## config.mk

```make
export PLATFORM = asap7
export DESIGN_NAME = dct_coef_zigzag_reader
export DESIGN_NICKNAME = d
export VERILOG_FILES = /design/src/rtl/dct_pkg.sv /design/src/rtl/dct_zigzag_rom.sv /design/src/rtl/dct_coef_zigzag_reader.sv
export SDC_FILE = /design/constraint.sdc
export NUM_CORES = 2
export LEC_CHECK = 0
export BUFFER_PORTS_ARGS = -buffer_cell BUFx2_ASAP7_75t_R
export CORE_ASPECT_RATIO = 1.25
export CORE_UTILIZATION = 35
export CORNER = WC
export CTS_BUF_LIST = BUFx2_ASAP7_75t_R
export DETAILED_ROUTE_END_ITERATION = 6
export GPL_ROUTABILITY_DRIVEN = 0
export REMOVE_ABC_BUFFERS = 1
export SYNTH_ARGS = -nofsm -noshare
export SYNTH_HDL_FRONTEND = slang
export SYNTH_SLANG_ARGS = --single-unit
```

## constraint.sdc

```tcl
# times in ps, capacitances in fF
create_clock -name clk -period 1410 [get_ports clk]
set_input_delay 70.5 -clock clk [delete_from_list [all_inputs] [get_ports clk]]
set_output_delay 70.5 -clock clk [all_outputs]
set_load 0.5 [all_outputs]
```

## src/rtl/dct_pkg.sv

```systemverilog
// Shared constants, read-FSM state type and JPEG zigzag scan table.
package dct_pkg;

  localparam int unsigned DCT_COEF_W    = 11;
  localparam int unsigned DCT_BLK_COEFS = 64;
  localparam int unsigned DCT_BLK_W     = DCT_COEF_W * DCT_BLK_COEFS;

  typedef enum logic [0:0] {
    StIdle,
    StStream
  } rd_state_e;

  // Zigzag position -> raster position (row*8 + col) for an 8x8 block.
  localparam logic [5:0] ZZ_TABLE [64] = '{
    6'd0,  6'd1,  6'd8,  6'd16, 6'd9,  6'd2,  6'd3,  6'd10,
    6'd17, 6'd24, 6'd32, 6'd25, 6'd18, 6'd11, 6'd4,  6'd5,
    6'd12, 6'd19, 6'd26, 6'd33, 6'd40, 6'd48, 6'd41, 6'd34,
    6'd27, 6'd20, 6'd13, 6'd6,  6'd7,  6'd14, 6'd21, 6'd28,
    6'd35, 6'd42, 6'd49, 6'd56, 6'd57, 6'd50, 6'd43, 6'd36,
    6'd29, 6'd22, 6'd15, 6'd23, 6'd30, 6'd37, 6'd44, 6'd51,
    6'd58, 6'd59, 6'd52, 6'd45, 6'd38, 6'd31, 6'd39, 6'd46,
    6'd53, 6'd60, 6'd61, 6'd54, 6'd47, 6'd55, 6'd62, 6'd63
  };

  function automatic logic [5:0] zz_to_raster(input logic [5:0] zz_idx);
    return ZZ_TABLE[zz_idx];
  endfunction

endpackage

```

## src/rtl/dct_zigzag_rom.sv

```systemverilog
// Combinational zigzag index to raster index lookup.
module dct_zigzag_rom
  import dct_pkg::*;
(
  input  logic [5:0] zz_idx,
  output logic [5:0] raster_idx
);

  // Pure table lookup, no state.
  always_comb begin
    raster_idx = zz_to_raster(zz_idx);
  end

endmodule

```

## src/rtl/dct_coef_zigzag_reader.sv

```systemverilog
// Double-buffers 8x8 DCT blocks and streams each one in JPEG zigzag order
// over a valid/ready interface; blocks arriving with both buffers busy are
// dropped and flagged in a sticky overflow bit.
module dct_coef_zigzag_reader
  import dct_pkg::*;
#(
  parameter int unsigned COEF_W    = DCT_COEF_W,
  parameter int unsigned BLK_COEFS = DCT_BLK_COEFS
) (
  input  logic                          clk,
  input  logic                          rst,
  input  logic [COEF_W*BLK_COEFS-1:0]   coef_in,
  input  logic                          coef_valid,
  output logic signed [COEF_W-1:0]      out_coef,
  output logic [5:0]                    out_idx,
  output logic                          out_valid,
  input  logic                          out_ready,
  output logic                          out_sob,
  output logic                          out_eob,
  output logic                          overflow,
  input  logic                          ovf_clr,
  output logic [1:0]                    blk_pending
);

  localparam int unsigned BlkW    = COEF_W * BLK_COEFS;
  localparam logic [5:0]  LastIdx = 6'(BLK_COEFS - 1);

  logic [BlkW-1:0] blk_q [2];
  logic [BlkW-1:0] rd_blk;
  logic            wr_sel_q, wr_sel_d;
  logic            rd_sel_q, rd_sel_d;
  logic [1:0]      full_q, full_d;
  rd_state_e       state_q, state_d;
  logic [5:0]      k_q, k_d;
  logic            ovf_q, ovf_d;
  logic            xfer, last_xfer, capture, drop;
  logic [5:0]      raster_idx;

  dct_zigzag_rom u_zigzag_rom (
    .zz_idx     (k_q),
    .raster_idx (raster_idx)
  );

  // Handshake and capture decisions; an entry finishing its last transfer
  // this cycle is already free for an incoming block.
  always_comb begin
    xfer      = (state_q == StStream) && out_ready;
    last_xfer = xfer && (k_q == LastIdx);
    capture   = coef_valid && (!full_q[wr_sel_q] || (last_xfer && (wr_sel_q == rd_sel_q)));
    drop      = coef_valid && !capture;
  end

  // Next-state for pointers, full flags, scan index, read FSM and overflow.
  always_comb begin
    full_d   = full_q;
    wr_sel_d = wr_sel_q;
    rd_sel_d = rd_sel_q;
    k_d      = k_q;
    state_d  = state_q;
    ovf_d    = ovf_q;

    if (xfer) begin
      k_d = last_xfer ? 6'd0 : k_q + 6'd1;
    end
    if (last_xfer) begin
      full_d[rd_sel_q] = 1'b0;
      rd_sel_d         = ~rd_sel_q;
    end
    // Applied after the release so a same-cycle refill leaves the entry full.
    if (capture) begin
      full_d[wr_sel_q] = 1'b1;
      wr_sel_d         = ~wr_sel_q;
    end

    unique case (state_q)
      StIdle:   if (full_q[rd_sel_q]) state_d = StStream;
      StStream: if (last_xfer && !full_q[~rd_sel_q]) state_d = StIdle;
      default:  state_d = StIdle;
    endcase

    // A drop wins over a simultaneous clear.
    if (drop) begin
      ovf_d = 1'b1;
    end else if (ovf_clr) begin
      ovf_d = 1'b0;
    end
  end

  // Control state register.
  always_ff @(posedge clk or negedge rst) begin
    if (!rst) begin
      wr_sel_q <= 1'b0;
      rd_sel_q <= 1'b0;
      full_q   <= 2'b00;
      k_q      <= 6'd0;
      state_q  <= StIdle;
      ovf_q    <= 1'b0;
    end else begin
      wr_sel_q <= wr_sel_d;
      rd_sel_q <= rd_sel_d;
      full_q   <= full_d;
      k_q      <= k_d;
      state_q  <= state_d;
      ovf_q    <= ovf_d;
    end
  end

  // Block storage; contents are don't-care until the matching full flag is set.
  always_ff @(posedge clk) begin
    if (capture) begin
      blk_q[wr_sel_q] <= coef_in;
    end
  end

  // Output decode from the entry being streamed.
  always_comb begin
    rd_blk      = blk_q[rd_sel_q];
    out_valid   = (state_q == StStream);
    out_idx     = k_q;
    out_sob     = out_valid && (k_q == 6'd0);
    out_eob     = out_valid && (k_q == LastIdx);
    out_coef    = out_valid ? $signed(rd_blk[int'(raster_idx) * COEF_W +: COEF_W]) : '0;
    overflow    = ovf_q;
    blk_pending = {1'b0, full_q[0]} + {1'b0, full_q[1]};
  end

endmodule

```

Yosys cells after proc, flatten, opt, wreduce, memory -nomap -nowiden

Memory sizes are Yosys's and may differ from the RTL's.
Cells that the tools add are included.

$add $sub $neg: 2
$mul: 1
$lt $le $gt $ge: 6
Eq/ne operators: 2
Shift operators: 1
Mux-type cells: 23
Bitwise gates (word level): 7
Reductions and logical operators: 16

Operators by type and width:

| kind                                                       | count |
|---|---|
| variable part select 704 x 11 -> 11 bit                    | 1 |
| 2-to-1 mux 6 bit                                           | 3 |
| 2-to-1 mux 1 bit                                           | 14 |
| 2-to-1 mux 11 bit                                          | 1 |
| logical AND 1 bit                                          | 10 |
| multiplier 6 x 4 -> 10 bit, second input constant          | 1 |
| greater-or-equal comparator 7 bit, second input constant   | 1 |
| NOT 6 -> 7 bit                                             | 1 |
| adder 6 x 1 -> 6 bit, second input constant                | 1 |
| == test 6 bit, second input constant                       | 1 |
| zero test 6 bit                                            | 1 |
| less-than comparator 1 x 2 -> 1 bit, second input constant | 3 |
| 2-to-1 mux 2 bit                                           | 2 |
| zero test 1 bit                                            | 3 |
| NOT 1 bit                                                  | 3 |
| adder 1 x 1 -> 2 bit                                       | 1 |
| AND 2 bit                                                  | 1 |
| demux 1 bit (select 1 bit)                                 | 2 |
| greater-or-equal comparator 1 bit, second input constant   | 2 |
| NOT 2 bit                                                  | 1 |
| bitwise OR 2 bit                                           | 1 |
| one-hot mux 1 bit (2 select lines)                         | 1 |
| nonzero test 2 bit                                         | 1 |
| == test 1 bit                                              | 1 |
| logical OR 1 bit                                           | 1 |

Flip-flop bits (word level): 12
Memory bits (writable): 1,408
Bits in read-only memories: 384
Output and inout bits: 23
Logic and storage cells: 66
Memories kept: 2

Memories:

| name             | depth | bits a word | rd ports | clocked after memory_dff | write ports | RTL line                     | text |
|---|---|---|---|---|---|---|---|
| blk_q            | 2     | 704         | 1        | 0                        | 1           | dct_coef_zigzag_reader.sv:28 | `logic [BlkW-1:0] blk_q [2];` |
| (name not given) | 64    | 6           | 1        | 0                        | 0           | dct_pkg.sv:26                | `return ZZ_TABLE[zz_idx];` |

Depth between registers and ports, before layout

Word-level depth: 9
Gate-level depth with buffers: 14

Cells and area by module

From an unflattened synthesis, not the netlist that was laid out.

Cell total of the unflattened synthesis: 7,609
Area total of the unflattened synthesis: 973.973 sq um

Modules (own cells, without submodules):

| module                 | instances | cells an instance | area an instance (sq um) |
|---|---|---|---|
| dct_coef_zigzag_reader | 1         | 7,498             | 962.018 |
| dct_zigzag_rom         | 1         | 111               | 11.956 |

Worst setup path before layout

Ideal clock, no wire load.

Kind: flip-flop to output port
Start: register k_q[1], in the netlist out_idx[1]
End: output out_coef[0]
Arrival: 617.7 ps
Setup slack: 721.8 ps
Cell stages (with the launch flop): 13
Buffers on the path: 4
Path through: DFFASRHQNx1 > BUFx4f > AND2x2 > AO21x1 > AO32x1 > BUFx6f > BUFx4f > BUFx2 > OR4x1 > OA211x2 > OR4x1 > AO22x1 > OAI22x1

Longest elaborated chain between the ends: 7

Ends and longest elaborated chain:

| element                                              | RTL line                      | text |
|---|---|---|
| start, declared                                      | dct_coef_zigzag_reader.sv:34  | `logic [5:0] k_q, k_d;` |
| start signal, assigned                               | dct_coef_zigzag_reader.sv:102 | `k_q <= k_d;` |
| NOT 6 -> 7 bit (implied by the code)                 | dct_pkg.sv:26                 |  |
| memory read (64 x 6 bit)                             | --                            |  |
| 2-to-1 mux 6 bit (implied by the code) (2 in series) | dct_pkg.sv:26                 |  |
| multiplier 6 x 4 -> 10 bit                           | dct_coef_zigzag_reader.sv:122 | `out_coef = out_valid ? $signed(rd_blk[int'(raster_idx) * COEF_W +: COEF_W]) : '0;` |
| variable part select 704 x 11 -> 11 bit              | dct_coef_zigzag_reader.sv:122 |  |
| 2-to-1 mux 11 bit                                    | dct_coef_zigzag_reader.sv:122 |  |
| end, declared                                        | dct_coef_zigzag_reader.sv:14  | `output logic signed [COEF_W-1:0] out_coef,` |

Every way passes these cells. The select of a mux whose other input is x is not followed.

Worst setup path in the final report

Start: register k_q[3], in the netlist out_idx[3]
End: output out_coef[1]

The elaborated chain is that of the path after synthesis.

==> impl_results.md <==
- Share of cells above drive strength 1: 52.7%
- H-tree depth: 5
- Port buffer count: 731
- WS Path Type: flip-flop to primary output
- Most common cell after layout, fill and taps aside: BUFx2
- Asr flop ratio synth: 0.845%
- First-pass GRT wire length: 41500 µm
- First drt pass iteration count: 6
- Fmax: 0.758 GHz
- Final cell count without fillers: 12.3k
- Syn-to-layout area delta: 34.6%
- Placement Setup Slack: 258 ps
- CTS tree: built
- Tmin final: 1319 ps
- CP startpoint: out_idx[3]$_DFFE_PN0P_
- Reg-to-reg critical path startpoint: out_idx[2]$_DFFE_PN0P_
- Peak supply drop: 1.86 mV
- Vias in the first global route: 71.9k
- Final Util: 47.3%
- Slew headroom: 6.95%
- Setup crit end: out_coef[1]
- Fin. max-slew vios: 0
- Synth Register Bits: 1420
- RSZ-0062 raised after global routing: no
- DR DRC count: 0
- Worst-skew pair later-pin latency: 241 ps
- Cell Rows: 216
- Tightest Pin Transition: 298 ps
- # nets final: 12.3k
- Main flop type after synthesis: DFFHQNx1
- CP Launch Type: flip-flop
- Commonest cells after routing, fill and taps aside: BUFx2 (4904), AO21x1 (2137), NOR2x1 (1414)
- Ports: 732
- Final Hold Vio Count: 553
- Diode count: 0
- Die X: 48.7 µm
- DRT Wirelength: 31700 µm
- Crit path DAT: 1248 ps
- Largest net degree at the start of global routing: 95
- Vias: 89.2k
- Final setup viols: 0
- Count of max-cap constraint violations: 0
- M4 WL: 3380 µm
- Post-Synthesis Cells: 7375
- Placed Cells: 8099
- Initial Util: 35.1%
- Final HPWL DP: 17800 µm
- CTS Root Cell: BUFx2
- Wl on M2: 11000 µm
- CP max FO: 84
- Max clock buf depth: 4
- R2R depth: 10
- Number of routed nets with antenna violations: 0
- Cell Area, Synth: 955 µm²
- R2r endpoint: blk_q[1][664]$_DFFE_PP_
- Cts bufs inserted: 268
- Clock sink count: 1420
- Leakage power: 15100 nW
- Failing checks: hold timing
- Fillers: 12.4k
- M3 routed WL: 16000 µm
- Hold Slack: -133 ps
- HP Class: input port to flip-flop
- GRT overflow: 0
- Die footprint: 2940 µm²
- Wire length per cell: 2.58 µm
- R2R setup slack: 392 ps
- Final worst-path cycle share: 93.5%
- DR iter-0 viols: 2005
- Clock Pin Slew Worst Setup and Hold Paths: 46 ps
- Clock Skew: 28.3 ps
- PnR worst setup slack: 91.4 ps
- Sum Neg Setup Slack: 0 ps
- Synth unique cells: 39
- Pwr dens: 4840 nW/µm²
- Vias per cell: 7.26
- Status: finished with violations
- Post-synthesis sequential area ratio: 43.5%
- DIE HEIGHT: 60.4 µm
- Total global-route track usage: 11.1%
- Required @ worst endpoint: 1340 ps
- Core area: 2720 µm²
- Synth Warn #: 1
- CP endpoint kind: primary output
- Syn Area/Cell: 0.130 µm²
-- sequential cells by signal, indices dropped and copies added, names as in the netlist --
signal and count:
blk_q 1408, full_q 2, out_idx 6, out_valid 1, overflow 1, rd_sel_q 1
wr_sel_q 1
-- report_power, final --
part           internal [mW]  switching (mW)
clock                  0.214           0.359
combinational           1.95            1.49
sequential              1.86           0.341
-- layer usage --
layer | track usage (%) | up-vias | share of wire [%]
M1 | - | 34000 | -
M2 | 25.1 | 47700 | 35
M3 | 23.4 | 6419 | 51
M4 | 3.14 | 1080 | 11
M5 | 2.43 | 12 | 4.0
M6 | 0 | 4 | 0.032
M7 | 0 | - | 0.025
-- worst min-delay path by stage --
| stage | start | end | slack (ps) | cells past startpoint |
|---|---|---|---|---|
| CTS | coef_in[162] | blk_q[0][162]$_DFFE_PP_ | -171 | 2 |
| floorplan | rst | full_q[0]$_DFF_PN0_ | 42 | 0 |
| global placement | rst | out_idx[0]$_DFFE_PN0P_ | 85 | 1 |
| global route | coef_in[104] | blk_q[0][104]$_DFFE_PP_ | -184 | 2 |
| finish | coef_in[169] | blk_q[0][169]$_DFFE_PP_ | -133 | 2 |
| detailed placement | rst | out_idx[0]$_DFFE_PN0P_ | 85 | 1 |
-- cells in the mapped netlist, types with 13 or more instances --
cell type / count / area [µm²]
AO21x1: 2140 / 187
NOR2x1: 1414 / 124
DFFHQNx1: 1408 / 411
AND2x2: 723 / 63.2
BUFx2: 499 / 36.4
OR4x1: 441 / 45.0
OA211x2: 358 / 41.8
BUFx3: 106 / 9.27
BUFx4f: 55 / 6.42
BUFx6f: 30 / 4.37
AO221x1: 29 / 4.23
AO22x1: 26 / 3.41
NAND2x1: 16 / 1.40
AND3x1: 15 / 1.31
AO32x1: 14 / 1.63
OA21x2: 13 / 1.33
OAI22x1: 13 / 1.90
-- cell families after synthesis --
logic type / share of synthesized area, %
buf+inv: 6.12
xor+xnor: 0.168
fa+ha+maj: 0.0137
simple gates: 24.8
compound gates: 25.4
flops: 43.5
other cells: 0.00458
-- metrics by stage --
| stage | power, mW | instance area [µm²] | hold WS, ps |
|---|---|---|---|
| CTS | 5.90 | 1140 | -171 |
| finish | 6.23 | 1290 | -133 |
| global placement | 5.12 | 981 | 84.8 |
| global route | 6.43 | 1290 | -184 |
| floorplan | 5.58 | 898 | 42.3 |
| detailed placement | 5.14 | 981 | 84.8 |
-- repair_timing --
item,4_1_cts,5_1_grt
pin swaps,0,0
hold endpoints to repair,1431,1422
setup buffers,0,4
gates resized for setup,2,0
hold buffers,1706,2048
endpoints found under the setup margin,9,10
-- critical path: stages (launching register included) --
cell and delay, ps:
DFFASRHQNx1 155, BUFx2 96, AND2x2 54, OR3x1 42, AO32x2 64, BUFx5 78, BUFx6f 83, OR4x1 84
OA211x2 56, OR4x1 64, AO221x1 60, OAI22x1 40, BUFx2 43
-- layout make-up --
cell class,instances,area [µm²],area share [%]
clock buffers,375,27.3,2.13
clock inverters,54,3.41,0.265
inverters,14,0.758,0.0589
multi-input cells,5245,482,37.5
flip-flops and latches,1420,415,32.3
well taps,541,15.8,1.23
tie cells,12,0.525,0.0408
repair buffers,4625,341,26.5
(Power assumes the default switching activity.)
